`src/rtl/conv_seq.sv`:
```
// Sequencer for the 5x5 convolution datapath: loads kernels, then per output pixel loads the
// window and writes one result per output channel through the single DRAM port.
module conv_seq #(
  parameter int DATA_WIDTH = 32,
  parameter int ADDR_WIDTH = 18,
  parameter int KNL_DIM    = 5,
  parameter int KNL_MAXNUM = 16
) (
  input  logic                  clk,
  input  logic                  rst,
  input  logic                  start,
  input  logic [5:0]            num_knls,
  input  logic [5:0]            ifmap_w,
  input  logic                  first_chnl,
  input  logic [ADDR_WIDTH-1:0] knl_base,
  input  logic [ADDR_WIDTH-1:0] ifmap_base,
  input  logic [ADDR_WIDTH-1:0] ofmap_base,
  input  logic                  dram_valid,
  output logic [ADDR_WIDTH-1:0] addr_rd,
  output logic [ADDR_WIDTH-1:0] addr_wr,
  output logic                  dram_en_rd,
  output logic                  dram_en_wr,
  output logic                  en_ld_knl,
  output logic                  en_ld_ifmap,
  output logic                  disable_acc,
  output logic [4:0]            ochnl_idx,
  output logic                  busy,
  output logic                  done
);

  localparam int AW       = ADDR_WIDTH;
  localparam int KNL_SIZE = KNL_DIM * KNL_DIM;
  localparam logic [2:0] WIN_LAST = 3'(KNL_DIM - 1);

  typedef enum logic [2:0] {
    S_IDLE,
    S_KNL,
    S_WIN,
    S_OUT_WR,
    S_OUT_RD,
    S_FIN
  } state_t;

  state_t state, state_nxt;

  logic [5:0]    nk_q;
  logic [5:0]    w_q;
  logic [5:0]    wo_q;
  logic [AW-1:0] stride_q;
  logic          first_q;
  logic [AW-1:0] knl_base_q;
  logic [AW-1:0] ifmap_base_q;
  logic [AW-1:0] ofmap_base_q;
  logic [8:0]    n_q;
  logic [8:0]    n_last_q;
  logic [2:0]    win_r;
  logic [2:0]    win_c;
  logic [5:0]    ox_q;
  logic [5:0]    oy_q;

  logic          cfg_ok;
  logic          knl_last;
  logic          win_last;
  logic          k_last;
  logic          pix_last;
  logic          out_step;
  logic [2:0]    nx_r;
  logic [2:0]    nx_c;
  logic [5:0]    nx_ox;
  logic [5:0]    nx_oy;
  logic [5:0]    wo_in;
  logic [AW-1:0] win_nxt_addr;
  logic [AW-1:0] win_pix_addr;
  logic [AW-1:0] out_addr;
  logic [AW-1:0] out_nxt_addr;

  assign cfg_ok   = (num_knls != 6'd0) && (num_knls <= 6'(KNL_MAXNUM)) && (ifmap_w >= 6'(KNL_DIM));
  assign wo_in    = ifmap_w - 6'(KNL_DIM - 1);
  assign knl_last = (n_q == n_last_q);
  assign win_last = (win_c == WIN_LAST) && (win_r == WIN_LAST);
  assign k_last   = ({1'b0, ochnl_idx} == (nk_q - 6'd1));
  assign pix_last = (ox_q == (wo_q - 6'd1)) && (oy_q == (wo_q - 6'd1));
  assign out_step = (state == S_OUT_WR) || ((state == S_OUT_RD) && dram_valid);

  // Window walks column-major (row inner); pixels walk ox inner, oy outer.
  always_comb begin
    nx_r  = win_r + 3'd1;
    nx_c  = win_c;
    if (win_r == WIN_LAST) begin
      nx_r = '0;
      nx_c = win_c + 3'd1;
    end
    nx_ox = ox_q + 6'd1;
    nx_oy = oy_q;
    if (ox_q == (wo_q - 6'd1)) begin
      nx_ox = '0;
      nx_oy = oy_q + 6'd1;
    end
  end

  always_comb begin
    win_nxt_addr = ifmap_base_q + (AW'(oy_q) + AW'(nx_r)) * AW'(w_q) + AW'(ox_q) + AW'(nx_c);
    win_pix_addr = ifmap_base_q + AW'(nx_oy) * AW'(w_q) + AW'(nx_ox);
    out_addr     = ofmap_base_q + AW'(oy_q) * AW'(wo_q) + AW'(ox_q);
    out_nxt_addr = addr_wr + stride_q;
  end

  always_ff @(posedge clk or posedge rst) begin
    if (rst) begin
      state <= S_IDLE;
    end else begin
      state <= state_nxt;
    end
  end

  always_comb begin
    state_nxt = state;
    unique case (state)
      S_IDLE:   if (start && cfg_ok) state_nxt = S_KNL;
      S_KNL:    if (dram_valid && knl_last) state_nxt = S_WIN;
      S_WIN:    if (dram_valid && win_last) state_nxt = first_q ? S_OUT_WR : S_OUT_RD;
      S_OUT_WR,
      S_OUT_RD: if (out_step && k_last) state_nxt = pix_last ? S_FIN : S_WIN;
      S_FIN:    state_nxt = S_IDLE;
      default:  state_nxt = S_IDLE;
    endcase
  end

  // The read-modify-write write fires in the same cycle the partial sum returns.
  always_comb begin
    en_ld_knl   = (state == S_KNL) && dram_valid;
    en_ld_ifmap = (state == S_WIN) && dram_valid;
    dram_en_wr  = out_step;
    disable_acc = (state == S_OUT_WR);
  end

  always_ff @(posedge clk or posedge rst) begin
    if (rst) begin
      nk_q         <= '0;
      w_q          <= '0;
      wo_q         <= '0;
      stride_q     <= '0;
      first_q      <= 1'b0;
      knl_base_q   <= '0;
      ifmap_base_q <= '0;
      ofmap_base_q <= '0;
      n_q          <= '0;
      n_last_q     <= '0;
      win_r        <= '0;
      win_c        <= '0;
      ox_q         <= '0;
      oy_q         <= '0;
      addr_rd      <= '0;
      addr_wr      <= '0;
      dram_en_rd   <= 1'b0;
      ochnl_idx    <= '0;
      busy         <= 1'b0;
      done         <= 1'b0;
    end else begin
      dram_en_rd <= 1'b0;
      done       <= 1'b0;
      unique case (state)
        S_IDLE: begin
          if (start) begin
            if (cfg_ok) begin
              nk_q         <= num_knls;
              w_q          <= ifmap_w;
              wo_q         <= wo_in;
              stride_q     <= AW'(wo_in) * AW'(wo_in);
              first_q      <= first_chnl;
              knl_base_q   <= knl_base;
              ifmap_base_q <= ifmap_base;
              ofmap_base_q <= ofmap_base;
              n_q          <= '0;
              n_last_q     <= 9'(num_knls) * 9'(KNL_SIZE) - 9'd1;
              win_r        <= '0;
              win_c        <= '0;
              ox_q         <= '0;
              oy_q         <= '0;
              ochnl_idx    <= '0;
              busy         <= 1'b1;
              dram_en_rd   <= 1'b1;
              addr_rd      <= knl_base;
            end else begin
              done <= 1'b1;
            end
          end
        end
        S_KNL: begin
          if (dram_valid) begin
            dram_en_rd <= 1'b1;
            if (knl_last) begin
              addr_rd <= ifmap_base_q;
            end else begin
              n_q     <= n_q + 9'd1;
              addr_rd <= knl_base_q + AW'(n_q) + AW'(1);
            end
          end
        end
        S_WIN: begin
          if (dram_valid) begin
            if (win_last) begin
              win_r     <= '0;
              win_c     <= '0;
              ochnl_idx <= '0;
              addr_wr   <= out_addr;
              if (!first_q) begin
                dram_en_rd <= 1'b1;
                addr_rd    <= out_addr;
              end
            end else begin
              win_r      <= nx_r;
              win_c      <= nx_c;
              dram_en_rd <= 1'b1;
              addr_rd    <= win_nxt_addr;
            end
          end
        end
        S_OUT_WR,
        S_OUT_RD: begin
          if (out_step) begin
            if (k_last) begin
              if (pix_last) begin
                busy <= 1'b0;
                done <= 1'b1;
              end else begin
                ox_q       <= nx_ox;
                oy_q       <= nx_oy;
                dram_en_rd <= 1'b1;
                addr_rd    <= win_pix_addr;
              end
            end else begin
              ochnl_idx <= ochnl_idx + 5'd1;
              addr_wr   <= out_nxt_addr;
              if (!first_q) begin
                dram_en_rd <= 1'b1;
                addr_rd    <= out_nxt_addr;
              end
            end
          end
        end
        default: ;
      endcase
    end
  end

endmodule

```
`config.mk`:
```
export PLATFORM = ihp-sg13g2
export DESIGN_NAME = conv_seq
export DESIGN_NICKNAME = d
export VERILOG_FILES = /design/src/rtl/conv_seq.sv
export SDC_FILE = /design/constraint.sdc
export NUM_CORES = 1
export LEC_CHECK = 0
export BUFFER_PORTS_ARGS = -buffer_cell sg13g2_buf_2
export CAP_MARGIN = 0
export CORE_MARGIN = 20
export CORE_UTILIZATION = 47
export DETAILED_ROUTE_END_ITERATION = 6
export GPL_TIMING_DRIVEN = 0
export PLACE_DENSITY = 0.66
export SLEW_MARGIN = 20
export SYNTH_ARGS = -nofsm -noshare
export SYNTH_HDL_FRONTEND = slang
export SYNTH_SLANG_ARGS = --single-unit
```
`constraint.sdc`:
```
create_clock -name clk -period 4 [get_ports clk]
set_input_delay 1.2 -clock clk [delete_from_list [all_inputs] [get_ports clk]]
set_output_delay 1.2 -clock clk [all_outputs]
set_load 0.02 [all_outputs]
```
# After elaboration in Yosys (flattened, before gate mapping)
# Cells that the tools add are included.
[op_classes] add_sub_neg=21 mul=5 div=0 n_lt_le_gt_ge=2 eq_ne=28 shifts=0 n_mux=80 bitwise_logic=0 reduce_logical=30
[op_table] operator="$mux W18" count=15
[op_table] operator="$pmux W18 S4" count=1
[op_table] operator="$mux W6" count=10
[op_table] operator="$add A18 B12 Y18" count=3
[op_table] operator="$add A18 B6 Y18" count=3
[op_table] operator="$mux W3" count=14
[op_table] operator="$mul A6 B6 Y12" count=3
[op_table] operator="$mux W9" count=4
[op_table] operator="$pmux W18 S2" count=1
[op_table] operator="$mux W5" count=6
[op_table] operator="$ne A2 B2 Y1 const B" count=15
[op_table] operator="$pmux W6 S2" count=2
[op_table] operator="$mux W1" count=19
[op_table] operator="$add A18 B1 Y18 const B" count=1
[op_table] operator="$add A18 B13 Y18" count=1
[op_table] operator="$add A18 B3 Y18" count=1
[op_table] operator="$add A18 B9 Y18" count=1
[op_table] operator="$pmux W9 S2" count=1
[op_table] operator="$pmux W5 S3" count=1
[op_table] operator="$mul A7 B6 Y13" count=1
[op_table] operator="$add A6 B1 Y6 const B" count=2
[op_table] operator="$eq A6 B6 Y1" count=2
[op_table] operator="$pmux W3 S2" count=2
[op_table] operator="$pmux W3 S4" count=1
[op_table] operator="32 further kinds" count=56
[totals] ff_bits=168 latchBits=0 mem_bits_rw=0 rom_bits=0 wordCells=187 mem_count=0

# Depth between registers and ports, before layout
# Gate-level depths: netlist (run 1).
[depth] depth_word=10 depth_mapped=31

# Least setup slack after synthesis (run 1)
# Ideal clock, no wire load.
[synth_path] kind="register to register" startpoint="reg win_r[0]" endpoint="reg addr_rd[14]" arrival_ps=3593 required_time_ps=3873 path_slack_ps=280 path_stages_with_launch=29 n_path_buf=7 period_less_slack_ps=3720 path_cell_list="dfrbpq_1 buf_16 xor2_1 nand3_1 a221oi_1 buf_8 mux2_1 buf_2 nor2b_1 and3_1 nor4_2 buf_8 nand3b_1 nand4_1 nor4_2 nand3_1 buf_2 o21ai_1 a22oi_1 nand4_1 buf_8 nand4_1 a221oi_1 o21ai_1 buf_4 a21o_1 a21o_1 a221oi_1 a21oi_1"
[synth_between] elab_chain_cells=10 elab_cells_between_ends=15
[synth_lines] element="from (decl)" line_no="56" rtl="logic [2:0] win_r;"
[synth_lines] element="from (signal assigned)" line_no="212" rtl="win_r <= nx_r;"
[synth_lines] element="$add A3 B1 Y3 or $eq A3 B3 Y1 (tied branches)" line_no="87, 80, 89"
[synth_lines] element="$mux W3" line_no="89" rtl="if (win_r == WIN_LAST) begin"
[synth_lines] element="$add A6 B3 Y7" line_no="102" rtl="win_nxt_addr = ifmap_base_q + (AW'(oy_q) + AW'(nx_r)) * AW'(w_q) + AW'(ox_q) + AW'(nx_c);"
[synth_lines] element="$mul A7 B6 Y13" line_no="102"
[synth_lines] element="$add A18 B13 Y18" line_no="102"
[synth_lines] element="$add A18 B6 Y18" line_no="102"
[synth_lines] element="$add A18 B3 Y18" line_no="102"
[synth_lines] element="$mux W18" line_no="202" rtl="if (win_last) begin"
[synth_lines] element="$mux W18" line_no="201" rtl="if (dram_valid) begin"
[synth_lines] element="$pmux W18 S4" line_no="162" rtl="unique case (state)"
[synth_lines] element="to (signal assigned)" line_no="196" rtl="addr_rd <= knl_base_q + AW'(n_q) + AW'(1);"
[synth_lines] element="to (signal assigned)" line_no="209" rtl="addr_rd <= out_addr;"
[synth_lines] element="to (signal assigned)" line_no="215" rtl="addr_rd <= win_nxt_addr;"
[synth_lines] element="to (decl)" line_no="19" rtl="output logic [ADDR_WIDTH-1:0] addr_rd,"
# Parallel ways exist; a longest one is shown, timed or not. The select of a mux whose other input is x is not followed.
# A chain may end at the register's enable or synchronous reset.

# Worst setup path in the final report (run 1)
[layout_path] startpoint="reg win_r[0]" endpoint="reg addr_rd[12]"
# The elaborated chain is that of the path after synthesis.

==> results of run 1 <==
[through the flow]
step | cells | util
after CTS | 3788 | 0.567
after detailed placement | 3558 | 0.511
after global routing | 3924 | 0.593
after floorplan | 3249 | -
final | 3924 | 0.593
after global placement | 3357 | 0.493
[path summary, 6_finish.rpt]
check	end	depth (start not counted)
hold reg to reg	n_last_q[5]$_DFFE_PP0P_	2
hold / removal	n_last_q[5]$_DFFE_PP0P_	2
max in group asynchronous	stride_q[2]$_DFFE_PP0P_	6
min in group asynchronous	wo_q[2]$_DFFE_PP0P_	3
setup reg to reg	addr_rd[12]$_DFFE_PP0P_	33
setup / recovery	addr_rd[12]$_DFFE_PP0P_	33
[layout by cell type, fill, tap and decap left out, types with 6 or more instances in the layout]
cell / count
and3_1: 23
xnor2_1: 250
o21ai_1: 347
nand2_1: 373
a22oi_1: 100
nand4_1: 54
or3_1: 14
nor2b_1: 56
nand3_1: 135
nor4_1: 17
buf_1: 681
buf_16: 65
nor2_2: 17
xor2_1: 88
nand2b_1: 56
nand3b_1: 17
a21oi_1: 213
and2_1: 75
and4_1: 20
nor2b_2: 11
mux2_1: 88
inv_1: 102
buf_4: 59
buf_2: 237
a21oi_2: 23
nor2_1: 250
nor3_1: 72
inv_2: 6
a21o_1: 58
nor3_2: 18
nor4_2: 29
buf_8: 43
a221oi_1: 72
nand2_2: 25
dfrbpq_1: 159
or2_1: 48
[cells by family (layout without fill, tap and decap cells)]
| family | after synthesis | after routing | synth area share |
|---|---|---|---|
| AND/OR/NAND/NOR | 1323 | 1323 | 0.300 |
| AO/OA/AOI/OAI | 815 | 815 | 0.214 |
| buffers and inverters | 519 | 1194 | 0.107 |
| XOR/XNOR | 338 | 338 | 0.128 |
| flip-flops | 164 | 164 | 0.209 |
| multiplexers | 90 | 90 | 0.0425 |
[power groups by stage]
stage / clock, W / sequential (W) / combinational, W
after global routing: 0.00262 / 0.00351 / 0.0124
after global placement: 0 / 0.00346 / 0.00913
final: 0.00254 / 0.00346 / 0.0116
after floorplan: 0 / 0.00349 / 0.00662
after detailed placement: 0 / 0.00345 / 0.00965
after CTS: 0.00254 / 0.00345 / 0.0105
[sequential cells by signal, indices dropped and copies added, names as in the netlist, 3 cells and up]
| name | flops |
|---|---|
| state | 3 |
| ofmap_base_q | 18 |
| stride_q | 10 |
| ifmap_base_q | 18 |
| n_last_q | 9 |
| ox_q | 6 |
| win_c | 3 |
| wo_q | 4 |
| ochnl_idx | 5 |
| addr_rd | 18 |
| win_r | 3 |
| n_q | 9 |
| knl_base_q | 18 |
| w_q | 6 |
| addr_wr | 18 |
| oy_q | 6 |
| nk_q | 6 |
[timing repair]
item	CTS	global route
hold buffers	0	0
pin swaps	110	175
gates cloned	0	0
resized for setup	219	157
setup endpoints to repair	28	21
setup buffers	195	165
hold endpoints to repair	0	0
[final cells by class]
cell class / instances / area, um^2 / share of cell area
clock inverter: 4 / 21.8 / 0.000459
timing repair buffer: 653 / 6110 / 0.129
multi-input combinational: 2566 / 26800 / 0.566
clock buffer: 49 / 2220 / 0.0469
inverter: 105 / 588 / 0.0124
sequential: 164 / 8040 / 0.170
buffer: 383 / 3580 / 0.0756
[per-layer routing]
layer	up-vias	part of all wire	global-route usage
Metal3	2001	0.44	0.243
Metal5	-	0.018	0.00871
Metal1	12500	-	-
Metal2	12500	0.43	0.340
Metal4	149	0.11	0.0230
[worst max-delay path: cells and delay by family (launching register included)]
family | cells | cell delay, ns
and+or+nand+nor | 11 | 1.15
AOI/OAI and AO/OA | 6 | 0.96
DFF | 1 | 0.21
buffers and inverters | 12 | 1.18
xor gates and xnor gates | 2 | 0.28
muxes | 2 | 0.34
==> results.md, run 1 <==
- CTS sink cnt: 164
- Area Growth Syn to Fin: 23.5%
- Most numerous cell in the Yosys netlist: nand2_1
- Worst setup path startpoint: win_r[0]$_DFFE_PP0P_
- Clock power frac: 0.144
- Initial Util: 0.481
- Leakage: ~2300 nW
- Total power: 0.0176 W
- Metal4 Wirelength: around 14 mm
- Internal power: 0.00977 W
- Main flop type after synthesis: dfrbpq_1
- Yosys reg bits: around 160
- Pins over their fanout limit: 1
- Failing checks: fanout limit, setup timing
- P_sw: ~0.0079 W
- Cells after Synth: 3249
- CP required: slightly above 4 ns
- Hold crit path type: reg -> reg
- Reg2reg start: win_r[0]$_DFFE_PP0P_
- TritonCTS Buffers: 49
- Outcome: finished, violations left
- HP Start: n_last_q[5]$_DFFE_PP0P_
- H-tree depth: 5
- Register share of total power: 0.196
- DRC viols: 0
- N_diodes: 0
- Final ANT Viol Nets: 0
- Post-DR wirelength/cell: between 30 and 40 um
- Pwr dens: 372 nW/um^2
- Setup crit end kind: register
- Clock root buffer: buf_16
- Routed Metal2 length: 55.6 mm
- Sw frac: 0.446
- Avg Inst Size Synth: about 12 um^2
- Fmax achieved: around 0.23 GHz
- Detailed Routing Iterations Pass 1: 5
- Wire length on Metal3: 56.8 mm
- Clock Latency Late Sink: 0.31 ns
- Initial antenna violation count: 0
- GP Congestion: approximately 0.56
- Mapped cell area: 38400 um^2
- Flop2flop setup slack: -0.29 ns
- Post-Route WL: 129 mm
- Reg clk slew, reported paths: 0.03 ns
- Share of cells above drive strength 1: 0.140
- Vias in the first global route: 24600
- Netlist cell types: 38
- Filler cells: 4476
- Final Hold Slack: 0.290 ns
- Synth top area cells: dfrbpq_1 (21%), xnor2_1 (9.5%), o21ai_1 (8.2%)
- PortBufs: 108
- Worst slew margin: 0.757
- Dpl ws: -1.45 ns
- Slew @ Worst Pin: 0.609 ns
- Total number of vias: 27200
- Placed Area: 40800 um^2
- # setup viols final: 24
- Yosys top cell area share: 0.209
- Syn nets: 3320
- Final worst-path setup slack: -0.291 ns
- Row count: 74
- Worst path max stage delay: 0.23 ns
- Worst Skew: 0.0176 ns
- Hold Vio Cnt, Final: 0
- Width of the chip: 326 um
- RSZ-0062 raised after global routing: yes
- Routed vias/inst: 6.93
- Synth area leader: dfrbpq_1
- Tap Count: 0
- TNS Setup: -2.47 ns
- Die Footprint: 106000 um^2
- Worst path arrival time: about 4.4 ns
- Combinational share of power: 0.660
- Minimum clock period: 4.29 ns
- First-pass GRT wire length: 184 mm
- Crit path max fanout: 8
- Area of the core: 79900 um^2
- Nets: ~4000
- Tcrit/Tclk final: 1.07
- Max-Cap Viols: 0
- Max-slew violations: 0
- Commonest cells post-synth: nand2_1 (395), o21ai_1 (347), buf_1 (325)
- Seq/Total Area, Yosys: 0.209
- DIE HEIGHT: 326 um
- Largest net degree at the start of global routing: 17
- Grt ovf: 0
- I/O pin total: roughly 120
- Global Route Usage Sum: 0.151
- 1st-iter DRT viols: 2637
- Ys Warns: 1
- Design area: 47400 um^2
- Worst ir drop on vdd: about 26 mV
- Worst path slowest cell: a221oi_1
- CP startpoint kind: register
- Kind of critical path: reg -> reg
- CTS tree: done
- Bufs on Longest Clock Path: 3
- Hpwl dp: 101 mm
Note: power is estimated with default switching activity, not from simulation.
==> inputs of run 2 (changes only) <==
--- a/config.mk
+++ b/config.mk
@@ -5,13 +5,14 @@
 export SDC_FILE = /design/constraint.sdc
 export NUM_CORES = 1
 export LEC_CHECK = 0
+export ABC_AREA = 1
 export BUFFER_PORTS_ARGS = -buffer_cell sg13g2_buf_2
 export CAP_MARGIN = 0
 export CORE_MARGIN = 20
 export CORE_UTILIZATION = 47
 export DETAILED_ROUTE_END_ITERATION = 6
 export GPL_TIMING_DRIVEN = 0
-export PLACE_DENSITY = 0.66
+export PLACE_DENSITY = 0.67
 export SLEW_MARGIN = 20
 export SYNTH_ARGS = -nofsm -noshare
 export SYNTH_HDL_FRONTEND = slang
==> results.md, run 2 <==
- Post-Route WL: ~77 mm
- TNS Setup: 0 ns
- Clock root buffer: buf_8
- Mapped cell area: 28900 um^2
- Kind of critical path: reg -> reg
- Setup crit end kind: register
- Share of cells above drive strength 1: 0.126
- Final ANT Viol Nets: 0
- Global Route Usage Sum: 0.120
- Most frequent cells in the layout: nand2_1 (384), inv_1 (277), nor2_1 (267)
- DRC viols: 0
- Tcrit/Tclk final: 0.985
- Area of the core: around 60000 um^2
- CP startpoint kind: register
- RSZ-0062 raised after global routing: yes
- Initial Util: 0.483
- Dpl ws: -0.191 ns
- Mux contribution to synthesized area: 0.0163
- TritonCTS Buffers: 49
- Crit path max fanout: 6
- Post-CTS Hold Buffers: 0
- Pwr dens: 332 nW/um^2
- XOR/XNOR Fraction of Synth Area: 0.151
- Synth area leader: dfrbpq_1
- Outcome: finished, violations left
- Hold Vio Cnt, Final: 0
- Row count: 64
- CTS tree: done
- Tap Count: 0
- Compound-gate portion of the synthesized area: 0.142
- CP required: 4.25 ns
- Ys Warns: 1
- Cells after Synth: ~2400
- Bufs on Longest Clock Path: 3
- Cell mode on critical path: nand2_2
- Crit-path leading delay family: simple AND/OR/NAND/NOR gates
- Vias in the first global route: 16000
- Reg clk slew, reported paths: approximately 0.030 ns
- Register area: 8040 um^2
- Most numerous cell in the Yosys netlist: nand2_1
- CTS sink cnt: 164
- Post-DR wirelength/cell: 28.1 um
- Failing checks: fanout limit
- Yosys top cell area share: 0.278
- Slew @ Worst Pin: 0.543 ns
- Detailed Routing Iterations Pass 1: 5
- Width of the chip: 288 um
- Metal4 usage: 0.00287
- Avg Inst Size Synth: 11.8 um^2
- Core Util, Final: 0.543
- DIE HEIGHT: roughly 290 um
- Final worst-path setup slack: 0.0600 ns
- Clock Latency Late Sink: 0.38 ns
- Worst slew margin: 0.783
- Main combinational cell family by area after synthesis: simple AND/OR/NAND/NOR gates
- Worst ir drop on vdd: approximately 12 mV
- Syn nets: 2516
- Multi-input combinational cell area: 18200 um^2
- GP Congestion: 0.544
- Seq/Total Area, Yosys: 0.278
- Max-slew violations: 0
- Hold crit path type: reg -> reg
- Synth top area cells: dfrbpq_1 (28%), xnor2_1 (10%), nand2_1 (10%)
- Pins over their fanout limit: 1
- Total number of vias: 16800
- Non-Filler Instances: 2748
- Grt ovf: 0
- Largest net degree at the start of global routing: 17
- # setup viols final: 0
- First-pass GRT wire length: 113 mm
- Main flop type after synthesis: dfrbpq_1
- Nets: around 2800
- Worst path arrival time: 4.19 ns
- N_diodes: 0
- Hpwl dp: 63.6 mm
- Netlist cell types: 35
- 1st-iter DRT viols: 1084
- Yosys reg bits: 164
- Filler cells: about 3600
- Area Growth Syn to Fin: 12.6%
- Fmax achieved: about 0.25 GHz
- Die Footprint: 82800 um^2
- I/O pin total: 119
- Metal2 usage: 0.279
- Bufs and invs on worst path: 3
- H-tree depth: 5
- Leakage: 1840 nW
- Minimum clock period: 3.94 ns
- Worst path max stage delay: 0.23 ns
- Top Usage Layer GRT: Metal2
- Commonest non-fill, non-tap cell in the layout: nand2_1
- Simple-Gate Fraction of Synth Area: 0.317
- PortBufs: 110
- Worst path slowest cell: xnor2_1
- Dpl cells: roughly 2600
- Max-Cap Viols: 0
- Routed vias/inst: 6.12
- Metal3 Track Usage GR: 0.202
- Commonest cells post-synth: nand2_1 (397), inv_1 (276), nor2_1 (272)
- Initial antenna violation count: 0
- Worst Skew: 0.0123 ns
## run 2: layout make-up
cell class                      count  area share
Clock inverter                      4    0.000670
Clock buffer                       49      0.0463
Sequential cell                   164       0.248
Inverter                          291      0.0504
Timing Repair Buffer              254      0.0638
Multi-Input combinational cell   1868       0.561
Buffer                            118      0.0304
## run 2: worst register-to-register path, delay by kind of cell, from the launching register on
kind,cells,stage delay [ns]
and+or+nand+nor,23,2.14
AOI/OAI and AO/OA,4,0.41
DFF,1,0.21
buffers and inverters,3,0.29
xor gates and xnor gates,5,0.77
## run 2: cell families after synthesis
| family | Yosys count |
|---|---|
| buf+inv | 413 |
| xor+xnor | 300 |
| mux | 26 |
| flops | 164 |
| compound gates | 428 |
| simple gates | 1114 |
## run 2: power breakdown
group	switching, W	internal, W	total (W)
clock network	0.000609	0.00119	0.00180
logic	0.00340	0.00203	0.00543
registers	0.000329	0.00322	0.00355
total	0.00434	0.00644	0.0108
## run 2: routing by layer
layer / wire (um) / up-vias
Metal1: - / 8481
Metal2: 36900 / 7712
Metal3: 35300 / 604
Metal4: 4220 / 28
Metal5: 801 / -
## run 2: through the flow
| stage | area (um^2) | hold WS (ns) | power, W |
|---|---|---|---|
| floorplan | 28900 | 0.265 | 0.00717 |
| global placement | 29900 | 0.278 | 0.00857 |
| detailed placement | 30500 | 0.293 | 0.00880 |
| CTS | 32200 | 0.300 | 0.0107 |
| global route | 32500 | 0.313 | 0.0114 |
| finish | 32500 | 0.292 | 0.0108 |
## run 2: repair_timing
| action | CTS | global route |
|---|---|---|
| pin swaps | 23 | 42 |
| hold endpoints to repair | 0 | 0 |
| gates resized for setup | 10 | 36 |
| setup buffers | 19 | 35 |
| endpoints found under the setup margin | 8 | 11 |
## run 2: worst paths after layout
| path | end | slack, ns | cells after the start | startpoint |
|---|---|---|---|---|
| max | addr_rd[17]$_DFFE_PP0P_ | 0.06 | 35 | w_q[0]$_DFFE_PP0P_ |
| min in group asynchronous | knl_base_q[9]$_DFFE_PP0P_ | 1.44 | 4 | rst |
| max reg2reg | addr_rd[17]$_DFFE_PP0P_ | 0.06 | 35 | w_q[0]$_DFFE_PP0P_ |
| max in group asynchronous | knl_base_q[4]$_DFFE_PP0P_ | 1.71 | 7 | rst |
| min reg2reg | nk_q[5]$_DFFE_PP0P_ | 0.29 | 2 | nk_q[5]$_DFFE_PP0P_ |
| min | nk_q[5]$_DFFE_PP0P_ | 0.29 | 2 | nk_q[5]$_DFFE_PP0P_ |
==> inputs of run 3 (changes only) <==
--- a/config.mk
+++ b/config.mk
@@ -12,7 +12,7 @@
 export CORE_UTILIZATION = 47
 export DETAILED_ROUTE_END_ITERATION = 6
 export GPL_TIMING_DRIVEN = 0
-export PLACE_DENSITY = 0.67
+export SKIP_LAST_GASP = 1
 export SLEW_MARGIN = 20
 export SYNTH_ARGS = -nofsm -noshare
 export SYNTH_HDL_FRONTEND = slang
==> constraint.sdc (replaced) <==
create_clock -name clk -period 3.97 [get_ports clk]
set_input_delay 1.191 -clock clk [delete_from_list [all_inputs] [get_ports clk]]
set_output_delay 1.191 -clock clk [all_outputs]
set_load 0.02 [all_outputs]
==> results.md, run 3 (synthesis gave the netlist of run 2 again) <==
- Placed Area: 30500 um^2
- Sw frac: 0.401
- Worst path max stage delay: 0.21 ns
- Clock power frac: 0.166
- H-tree depth: 5
- Die Footprint: 82800 um^2
- Cell mode on critical path: xnor2_1
- CTS tree: done
- GP Congestion: 0.542
- Final worst-path setup slack: -0.101 ns
- Slew @ Worst Pin: 0.446 ns
- Area of the core: 59800 um^2
- First-pass GRT wire length: 113 mm
- Initial Util: 0.483
- Worst path slowest cell: nand3_1
- Tap Count: 0
- Width of the chip: 288 um
- Worst r2r path cells: 36
- Area Growth Syn to Fin: 13.7%
- Row count: 64
- Grt ovf: 0
- Register share of total power: 0.327
- Bufs on Longest Clock Path: 3
- Failing checks: fanout limit, setup timing
- Worst ir drop on vdd: 10.4 mV
- Clock root buffer: buf_8
- Post-CTS Hold Buffers: 0
- Total number of vias: 16900
- Dpl ws: -0.229 ns
- R2R Path End: addr_rd[17]$_DFFE_PP0P_
- Design area: 32800 um^2
- Max-slew violations: 0
- Share of cells above drive strength 1: 0.126
- Filler cells: 3557
- TNS Setup: -0.194 ns
- N_diodes: 0
- Clock Latency Late Sink: roughly 0.40 ns
- CP startpoint kind: register
- Internal power: 0.00652 W
- # setup viols final: 4
- Flop2flop setup slack: -0.10 ns
- Setup crit end kind: register
- CP required: 4.25 ns
- Reg clk slew, reported paths: 0.03 ns
- Post-DR wirelength/cell: 28.0 um
- Max-Cap Viols: 0
- Pwr dens: 332 nW/um^2
- Crit path to: addr_rd[17]$_DFFE_PP0P_
- Kind of critical path: reg -> reg
- Commonest non-fill, non-tap cell in the layout: nand2_1
- Reg2reg start: wo_q[4]$_DFFE_PP0P_
- PortBufs: 110
- DRC viols: 0
- Total power: between 0.01 and 0.015 W
- Outcome: finished, violations left
- Leakage: roughly 1800 nW
- Global Route Usage Sum: 0.122
- Hold crit path type: reg -> reg
- Hpwl dp: approximately 64 mm
- Final ANT Viol Nets: 0
- Vias in the first global route: 16000
- Worst setup path startpoint: wo_q[4]$_DFFE_PP0P_
- 1st-iter DRT viols: 1169
- Detailed Routing Iterations Pass 1: 7
- Tcrit/Tclk final: 1.03
- Routed vias/inst: roughly 6.1
- DIE HEIGHT: 288 um
- Worst path arrival time: 4.35 ns
- CTS sink cnt: 164
- Initial antenna violation count: 0
- Worst slew margin: 0.822
- I/O pin total: 119
- TritonCTS Buffers: 49
- Minimum clock period: roughly 4.1 ns
- Crit path max fanout: 8
- Most frequent cells in the layout: nand2_1 (382), inv_1 (279), buf_1 (265)
- P_sw: 0.00436 W
- Largest net degree at the start of global routing: 17
- Nets: between 2000 and 3000
- Pins over their fanout limit: 1
- Fmax achieved: roughly 0.25 GHz
- Combinational share of power: 0.508
- Post-Route WL: 78.0 mm
- Hold Vio Cnt, Final: 0
- Worst Skew: 0.0277 ns
- RSZ-0062 raised after global routing: yes
[run 3: power groups by stage]
| stage | combinational [W] | clock, W | sequential [W] |
|---|---|---|---|
| floorplan | 0.00366 | 0 | 0.00357 |
| global placement | 0.00508 | 0 | 0.00357 |
| detailed placement | 0.00532 | 0 | 0.00356 |
| CTS | 0.00540 | 0.00181 | 0.00355 |
| global route | 0.00604 | 0.00188 | 0.00361 |
| finish | 0.00552 | 0.00180 | 0.00356 |
[run 3: stage by stage]
step                cells  hold slack, ns  utilization
floorplan            2445           0.265            -
global route         2787           0.304        0.549
global placement     2555           0.280        0.499
CTS                  2725           0.290        0.540
finish               2787           0.285        0.549
detailed placement   2646           0.282        0.510
[run 3: how the worst min path moves through the flow]
stage | cells after the start | endpoint | start | slack [ns]
after global placement | 2 | nk_q[5]$_DFFE_PP0P_ | nk_q[5]$_DFFE_PP0P_ | 0.28
after floorplan | 2 | nk_q[5]$_DFFE_PP0P_ | nk_q[5]$_DFFE_PP0P_ | 0.26
final | 2 | nk_q[5]$_DFFE_PP0P_ | nk_q[5]$_DFFE_PP0P_ | 0.29
after global routing | 2 | nk_q[5]$_DFFE_PP0P_ | nk_q[5]$_DFFE_PP0P_ | 0.30
after CTS | 2 | nk_q[5]$_DFFE_PP0P_ | nk_q[5]$_DFFE_PP0P_ | 0.29
after detailed placement | 2 | nk_q[5]$_DFFE_PP0P_ | nk_q[5]$_DFFE_PP0P_ | 0.28
[run 3: what timing repair did]
| action | CTS | global route |
|---|---|---|
| gates resized for setup | 13 | 34 |
| endpoints found under the setup margin | 10 | 11 |
| setup buffers | 26 | 64 |
| pin swaps | 20 | 84 |
[run 3: metal layers]
layer	wire length [um]	global-route usage	vias to the layer above
Metal1	-	-	8566
Metal2	37500	0.281	7711
Metal3	35900	0.208	623
Metal4	4110	0.00397	18
Metal5	474	0.00147	-
[run 3: layout make-up]
cell class	count	area, um^2	area share
Inverter	291	1620	0.0494
Buffer	120	1040	0.0318
Timing Repair Buffer	291	2350	0.0715
Multi-Input combinational cell	1868	18200	0.556
Clock inverter	4	21.8	0.000663
Sequential cell	164	8040	0.245
Clock buffer	49	1500	0.0458
[run 3: worst max-delay path, delay by kind of cell, from the launching register on]
| kind | cells | cell delay, ns |
|---|---|---|
| buffers and inverters | 8 | 0.81 |
| xor gates and xnor gates | 9 | 1.30 |
| AOI/OAI and AO/OA | 1 | 0.06 |
| DFF | 1 | 0.18 |
| and+or+nand+nor | 18 | 1.62 |
